**src/rtl/y_prog_loader.sv**
```systemverilog
// -----------------------------------------------------------------------------
// y_prog_loader
//
// Writer side of the instruction memory. A host/debug stream of 32-bit
// instruction words, offered on a valid/ready interface, is written to
// consecutive word addresses starting at base_addr. After the final write has
// been issued, the loader drives INT high for INT_CYCLES cycles with
// entryPoint set to the latched entry address, so the PC jumps to the loaded
// program. It then pulses done and returns to IDLE.
//
// Optional feature (compile-time macro LOADER_CHECKSUM_EN):
//   Adds the expected_sum input. A 32-bit modulo sum of the accepted words is
//   compared with it at the end of the load. On a mismatch the kick is
//   skipped, and err and done pulse together.
//
// Parameters:
//   CNT_W       width of word_count and the internal word index (<= 32)
//   INT_CYCLES  number of cycles INT is held high during the kick (>= 1)
//
// Ports:
//   clk, rst_n     clock (rising edge), asynchronous active-low reset
//   start          load request, honoured only in IDLE
//   base_addr      byte address of the first word (must be word aligned)
//   entry_addr     PC target driven on entryPoint during the kick
//   word_count     number of words to load (must be non-zero)
//   expected_sum   checksum of the stream (LOADER_CHECKSUM_EN only)
//   in_valid       stream word valid
//   in_data        stream word
//   in_ready       loader accepts a word this cycle
//   mem_addr       instruction memory write address
//   mem_wdata      instruction memory write data
//   mem_write      instruction memory write strobe, one cycle per word
//   INT            to chip INT; selects entryPoint into the PC
//   entryPoint     to chip entryPoint
//   busy           high in every state except IDLE
//   done           one-cycle pulse at the end of the sequence
//   err            one-cycle pulse on a rejected start or a checksum mismatch
// -----------------------------------------------------------------------------
module y_prog_loader #(
  parameter int CNT_W      = 16,
  parameter int INT_CYCLES = 2
) (
  input  logic             clk,
  input  logic             rst_n,
  input  logic             start,
  input  logic [31:0]      base_addr,
  input  logic [31:0]      entry_addr,
  input  logic [CNT_W-1:0] word_count,
`ifdef LOADER_CHECKSUM_EN
  input  logic [31:0]      expected_sum,
`endif
  input  logic             in_valid,
  input  logic [31:0]      in_data,
  output logic             in_ready,
  output logic [31:0]      mem_addr,
  output logic [31:0]      mem_wdata,
  output logic             mem_write,
  output logic             INT,
  output logic [31:0]      entryPoint,
  output logic             busy,
  output logic             done,
  output logic             err
);

  // The kick counter only has to count 0 .. INT_CYCLES-1.
  localparam int KW = (INT_CYCLES > 1) ? $clog2(INT_CYCLES) : 1;

  typedef enum logic [2:0] {
    S_IDLE,
    S_LOAD,
    S_DRAIN,
    S_KICK,
    S_DONE
  } state_e;

  state_e           state_q,     state_d;
  logic [31:0]      base_q,      base_d;
  logic [31:0]      entry_q,     entry_d;
  logic [CNT_W-1:0] count_q,     count_d;
  logic [CNT_W-1:0] idx_q,       idx_d;
  logic [KW-1:0]    kick_q,      kick_d;
  logic [31:0]      mem_addr_q,  mem_addr_d;
  logic [31:0]      mem_wdata_q, mem_wdata_d;
  logic             mem_write_q, mem_write_d;
  logic             err_q,       err_d;
`ifdef LOADER_CHECKSUM_EN
  logic [31:0]      sum_q,       sum_d;
  logic [31:0]      exp_q,       exp_d;
`endif

  // Next-state and datapath logic.
  always_comb begin
    // NOTE: every signal gets a default first, so no path through the case
    // statement can leave one unassigned and infer a latch.
    state_d     = state_q;
    base_d      = base_q;
    entry_d     = entry_q;
    count_d     = count_q;
    idx_d       = idx_q;
    kick_d      = kick_q;
    mem_addr_d  = mem_addr_q;
    mem_wdata_d = mem_wdata_q;
    mem_write_d = 1'b0;
    err_d       = 1'b0;
`ifdef LOADER_CHECKSUM_EN
    sum_d       = sum_q;
    exp_d       = exp_q;
`endif

    unique case (state_q)
      S_IDLE: begin
        if (start) begin
          if (base_addr[1:0] != 2'b00 || word_count == '0) begin
            err_d = 1'b1;
          end else begin
            base_d  = base_addr;
            entry_d = entry_addr;
            count_d = word_count;
            idx_d   = '0;
`ifdef LOADER_CHECKSUM_EN
            sum_d   = '0;
            exp_d   = expected_sum;
`endif
            state_d = S_LOAD;
          end
        end
      end

      S_LOAD: begin
        if (in_valid) begin
          // The write is registered, so it appears exactly one cycle after
          // the handshake; the address wraps modulo 2^32.
          mem_write_d = 1'b1;
          mem_addr_d  = base_q + (32'(idx_q) << 2);
          mem_wdata_d = in_data;
          idx_d       = idx_q + 1'b1;
`ifdef LOADER_CHECKSUM_EN
          sum_d       = sum_q + in_data;
`endif
          if (idx_q == count_q - 1'b1) begin
            state_d = S_DRAIN;
          end
        end
      end

      // The last registered write is on the bus during this cycle, which
      // keeps mem_write and INT from ever overlapping.
      S_DRAIN: begin
        kick_d  = '0;
        state_d = S_KICK;
`ifdef LOADER_CHECKSUM_EN
        if (sum_q != exp_q) begin
          // Registered err lines up with the DONE cycle.
          err_d   = 1'b1;
          state_d = S_DONE;
        end
`endif
      end

      S_KICK: begin
        if (kick_q == KW'(INT_CYCLES - 1)) begin
          state_d = S_DONE;
        end else begin
          kick_d = kick_q + 1'b1;
        end
      end

      S_DONE: begin
        state_d = S_IDLE;
      end

      default: begin
        state_d = S_IDLE;
      end
    endcase
  end

  // NOTE: state is updated with non-blocking assignments only, so every flop
  // samples the values that were present before the clock edge.
  always_ff @(posedge clk or negedge rst_n) begin
    if (!rst_n) begin
      state_q     <= S_IDLE;
      base_q      <= '0;
      entry_q     <= '0;
      count_q     <= '0;
      idx_q       <= '0;
      kick_q      <= '0;
      mem_addr_q  <= '0;
      mem_wdata_q <= '0;
      mem_write_q <= 1'b0;
      err_q       <= 1'b0;
`ifdef LOADER_CHECKSUM_EN
      sum_q       <= '0;
      exp_q       <= '0;
`endif
    end else begin
      state_q     <= state_d;
      base_q      <= base_d;
      entry_q     <= entry_d;
      count_q     <= count_d;
      idx_q       <= idx_d;
      kick_q      <= kick_d;
      mem_addr_q  <= mem_addr_d;
      mem_wdata_q <= mem_wdata_d;
      mem_write_q <= mem_write_d;
      err_q       <= err_d;
`ifdef LOADER_CHECKSUM_EN
      sum_q       <= sum_d;
      exp_q       <= exp_d;
`endif
    end
  end

  // Every output comes straight from a flop or decodes the state register,
  // so reset drives them all to 0 immediately.
  assign in_ready   = (state_q == S_LOAD);
  assign INT        = (state_q == S_KICK);
  assign busy       = (state_q != S_IDLE);
  assign done       = (state_q == S_DONE);
  assign err        = err_q;
  assign mem_addr   = mem_addr_q;
  assign mem_wdata  = mem_wdata_q;
  assign mem_write  = mem_write_q;
  // The entry address is latched on an accepted start; it is therefore stable
  // from the first INT cycle until the next accepted start or reset.
  assign entryPoint = entry_q;

endmodule

```
**config.mk**
```make
export PLATFORM = ihp-sg13g2
export DESIGN_NAME = y_prog_loader
export DESIGN_NICKNAME = d
export VERILOG_FILES = /design/src/rtl/y_prog_loader.sv
export SDC_FILE = /design/constraint.sdc
export NUM_CORES = 1
export LEC_CHECK = 0
export BUFFER_PORTS_ARGS = -buffer_cell sg13g2_buf_4
export CAP_MARGIN = 5
export CORE_UTILIZATION = 40
export CTS_CLUSTER_DIAMETER = 50
export DETAILED_ROUTE_END_ITERATION = 7
export SLEW_MARGIN = 0
export SYNTH_ARGS = -nofsm -noshare
export SYNTH_HDL_FRONTEND = slang
export SYNTH_SLANG_ARGS = --single-unit
export TNS_END_PERCENT = 5
```
**constraint.sdc**
```tcl
create_clock -name clk -period 2.6 [get_ports clk]
set_input_delay 0.52 -clock clk [delete_from_list [all_inputs] [get_ports clk]]
set_output_delay 0.52 -clock clk [all_outputs]
set_load 0.05 [all_outputs]
```
**After elaboration in Yosys (flattened, before gate mapping)**

Index checks and enable logic that the tools add are counted.

- Word-level logic and storage cells: 53
- Output and inout port bits: 102
- Bits of input ports: 116
- Register bits: 166

- Mux-type cells: 17
- Bitwise logic cells: 1
- $add $sub $neg: 4
- Reductions and logical operators: 11
- Eq/ne operators: 10

Operators by type and width:

| cell | count |
|---|---|
| $mux W16 | 3 |
| $add A32 B18 Y32 | 1 |
| $pmux W16 S2 | 1 |
| $add A16 B1 Y16 const B | 1 |
| $eq A16 B16 Y1 | 1 |
| $logic_not A16 Y1 | 1 |
| $sub A16 B1 Y16 const B | 1 |
| $mux W3 | 5 |
| $pmux W3 S4 | 1 |
| $eq A3 B2 Y1 const B | 2 |
| $mux W1 | 6 |
| $ne A2 B2 Y1 const B | 3 |
| $reduce_bool A2 Y1 | 3 |
| $reduce_and A5 Y1 | 1 |
| $ne A2 B1 Y1 const B | 2 |
| $reduce_and A4 Y1 | 1 |
| $eq A3 B1 Y1 const B | 1 |
| $eq A3 B3 Y1 const B | 1 |
| $logic_not A3 Y1 | 1 |
| $reduce_and A3 Y1 | 1 |
| $reduce_bool A3 Y1 | 1 |
| $pmux W1 S2 | 1 |
| $reduce_and A2 Y1 | 1 |
| $add A1 B1 Y1 const B | 1 |
| 2 further kinds | 2 |

**Longest topological paths before layout**

- Word-level depth: 5
- Depth in mapped cells: 13
- Depth with buffers taken out: 11

**Worst setup path after synthesis**

OpenSTA, ideal clock, no wires.

- Kind: register to register
- From: register idx_q[0]
- To: register mem_addr_q[30], in the netlist mem_addr[30]
- Cell stages (with the launch flop): 14
- Period minus slack after synthesis: 1.841 ns
- Arrival: 1.714 ns
- Setup time: 0.127 ns
- Required time: 2.473 ns
- Path buffers: 3
- Setup slack: 0.759 ns
- Cells stage by stage: dfrbpq_1 -> buf_16 -> nand3_1 -> and2_1 -> a221oi_1 -> a22oi_1 -> o21ai_1 -> a21o_2 -> buf_8 -> o21ai_1 -> buf_8 -> a21oi_2 -> mux2_1 -> o21ai_1

- Word-level cells in the longest chain between the ends: 1

RTL lines:

| item | RTL line | source |
|---|---|---|
| start, declared | 80 | `logic [CNT_W-1:0] idx_q, idx_d;` |
| start signal, assigned | 201 | `idx_q <= idx_d;` |
| $add A32 B18 Y32 | 134 | `mem_addr_d = base_q + (32'(idx_q) << 2);` |
| end signal, assigned | 203 | `mem_addr_q <= mem_addr_d;` |
| end, declared | 82 | `logic [31:0] mem_addr_q, mem_addr_d;` |

Every way passes these cells.
A chain may end at the register's enable or synchronous reset.

**Final worst setup path**

- From: register idx_q[3]
- To: register mem_addr_q[28], in the netlist mem_addr[28]

Same word-level chain as after synthesis.

==> run metrics <==
Final ANT Viol Nets=0; clock skew=10.22 ps; Setup crit start kind=flip-flop; Crit Path Max Fanout=8; Primary FF master, synth=dfrbpq_1; Die ar.=between 0.05 and 0.06 mm^2; Slew @ Worst Pin=467.3 ps; DR DRC count=0; Clock power frac=about 29%; Seq/Total Area, Yosys=55.02%; post-DR wirelength/cell=28.31 um; register-to-register setup slack=between 400 and 500 ps; area leader, netlist=dfrbpq_1; H-tree depth=5; combinational fraction of design power=21.9%; Clk pin slew, worst setup/hold paths=20 ps; switch share=24.59%; Tap Cells=0; # rows=50; n_diodes=0; CORE AREA=0.03620 mm^2; fin crit period=2196 ps; routability cong.=0.5566; dpl cell area=0.01790 mm^2; initial antenna violation count=0; Max-Cap Viols=0; CP required=2840 ps; final hold violations=0; Num CTS Buffers=between 40 and 50; largest net degree at the start of global routing=17; die width=between 200 and 250 um; Initial DRT Pass Iterations=4; die span in y=227.2 um; CP endpoint kind=flip-flop; Syn Area/Cell=19.92 um^2; Area growth syn-to-layout=31.51%; final-report max-slew violation count=0; Final period util=about 84%; Post-Layout Inst Area=0.01944 mm^2; grt total ovfl=0; Slew headroom=roughly 80%; P_leak=1206 nW; failing checks=max-fanout violations; Power Density=roughly 470 mW/mm^2; Flop pwr share=49.2%; Final Core Density=53.70%; hold buffers post-CTS=0; DRT Wirelength=29330 um; Mapped Cells=742; critical path data arrival time=about 2400 ps; highest clock rate=0.4553 GHz; first-pass GRT wire length=45220 um; clock latency on the worst-skew pair=370 ps; clk sink count=166; Max VDD drop=11.15 mV; Initial Util=40.83%; top cells by area, synth=dfrbpq_1 55%, mux2_1 14%, xnor2_1 4.1%; RSZ-0062 raised after global routing=false; top-area cell type share of the netlist area=55.02%; CTS tree=done; share of cells above drive strength 1=27.61%; Avg Vias per Cell=5.668; Final setup viols=0; I/O pin cnt=218; cell area after synthesis=0.01478 mm^2; Distinct cells, synth=35; post-CTS sizing=0; hold crit path type=flip-flop to flip-flop; Yosys reg bits=roughly 170; outcome=complete, but fails checks; pins over their fanout limit=1; Crit Path Class=flip-flop to flip-flop; Total GRT Usage=under 10%; buffer count from post-CTS setup fixing=0; syn nets=858; nets@finish=1148; Iter 0 DRT Violations=204; vias=5872; Yosys Warn Count=1; Pint=0.006950 W; clock buffer depth=3; clock root cell=buf_8; setup TNS=0 ps; NetSw=0.002267 W; # port buffers=217; number of global-route vias before repair=6484; Post-DP HPWL=about 24000 um
## Yosys cell counts, types with 6 or more instances
master,n
inv_1,26
buf_8,7
nor3_1,8
a22oi_1,7
nor2b_1,9
a21o_1,7
nand3_1,20
nand2b_1,18
xor2_1,18
xnor2_1,42
a21oi_1,14
nor2_1,42
nand4_1,11
nor4_1,9
buf_4,6
and2_1,12
o21ai_1,64
dfrbpq_1,166
nand2_1,64
a21oi_2,11
mux2_1,115
buf_1,37
## flip-flops by register name (all words and copies together) (netlist names)
signal	cells
mem_addr	32
kick_q	1
err	1
entryPoint	32
count_q	16
state_q	3
idx_q	16
base_q	32
mem_write	1
mem_wdata	32
## cells in the final DEF, fill, tap and decap left out
master	Yosys	layout
or2_2	1	1
and2_1	12	12
a21oi_2	11	11
a221oi_1	3	3
and4_1	2	2
and3_1	4	4
or2_1	4	4
buf_1	37	69
dfrbpq_1	166	166
nor4_1	9	9
nor3_1	8	8
a21o_1	7	7
buf_16	1	16
inv_4	1	1
nand4_1	11	11
nor4_2	1	1
nand2_1	64	64
o21ai_1	64	64
nor2b_1	9	9
buf_2	1	5
inv_1	26	32
nand3b_1	4	4
xor2_1	18	18
buf_8	7	33
or3_1	5	5
nor2_1	42	42
mux2_1	115	115
buf_4	6	217
a21o_2	1	1
a22oi_1	7	7
nand3_1	20	20
or4_1	1	1
a21oi_1	14	14
xnor2_1	42	42
nand2b_1	18	18
## per-layer routing
layer / track usage (%) / up-vias / routed length, um / part of all wire, %
Metal5: 0 / - / 13 / 0.044
Metal2: 16.31 / 2564 / 13720 / 47
Metal3: 14.29 / 53 / 15320 / 52
Metal1: - / 3253 / - / -
Metal4: 0 / 2 / 275 / 0.94
## path summary, 6_finish.rpt
check                      startpoint  depth (start not counted)           end
setup / recovery             idx_q[3]                         11  mem_addr[28]
hold / removal              base_q[0]                          1     base_q[0]
setup reg to reg             idx_q[3]                         11  mem_addr[28]
hold reg to reg             base_q[0]                          1     base_q[0]
max in group asynchronous       rst_n                          4    base_q[13]
min in group asynchronous       rst_n                          1    count_q[8]
## stage by stage
stage	hold slack [ps]	setup slack (ps)	total power, W	instances
after floorplan	256.9	758.9	0.005866	742
after global placement	265.5	473.6	0.006588	981
after detailed placement	268.0	369.9	0.006603	981
after CTS	269.2	405.0	0.009289	1036
after global routing	276.3	153.0	0.009599	1036
final	276.5	403.6	0.009219	1036
## worst max-delay path, stage by stage (launching register included)
cell,delay [ps]
dfrbpq_1,270
a22oi_1,90
and2_1,90
a221oi_1,310
a22oi_1,170
o21ai_1,180
a21o_2,190
o21ai_1,250
buf_1,230
a21oi_2,90
mux2_1,170
o21ai_1,30
## cell families (layout without fill, tap and decap cells)
family / count (synthesis) / in the layout / synth area share (%)
buffers and inverters: 79 / 373 / 4.923
flip-flops: 166 / 166 / 55.02
multiplexers: 115 / 115 / 14.12
AO/OA/AOI/OAI: 107 / 107 / 7.376
XOR/XNOR: 60 / 60 / 5.893
AND/OR/NAND/NOR: 215 / 215 / 12.67
## final cells by class
cell class	instances	area, um^2
Inverter	27	152.4
Timing Repair Buffer	291	3696
Clock inverter	6	32.66
Sequential cell	166	8132
Fill cell	1954	16760
Clock buffer	49	1504
Multi-Input combinational cell	497	5920
## power by group through the flow
stage | clock (W) | sequential (W) | combinational [W]
5_1_grt | 0.00283 | 0.00460 | 0.00217
3_5_place_dp | 0 | 0.00456 | 0.00204
4_1_cts | 0.00270 | 0.00454 | 0.00204
2_1_floorplan | 0 | 0.00498 | 0.000885
6_report | 0.00267 | 0.00453 | 0.00202
3_3_place_gp | 0 | 0.00455 | 0.00203
No activity file was read; power rests on OpenSTA's default activity.
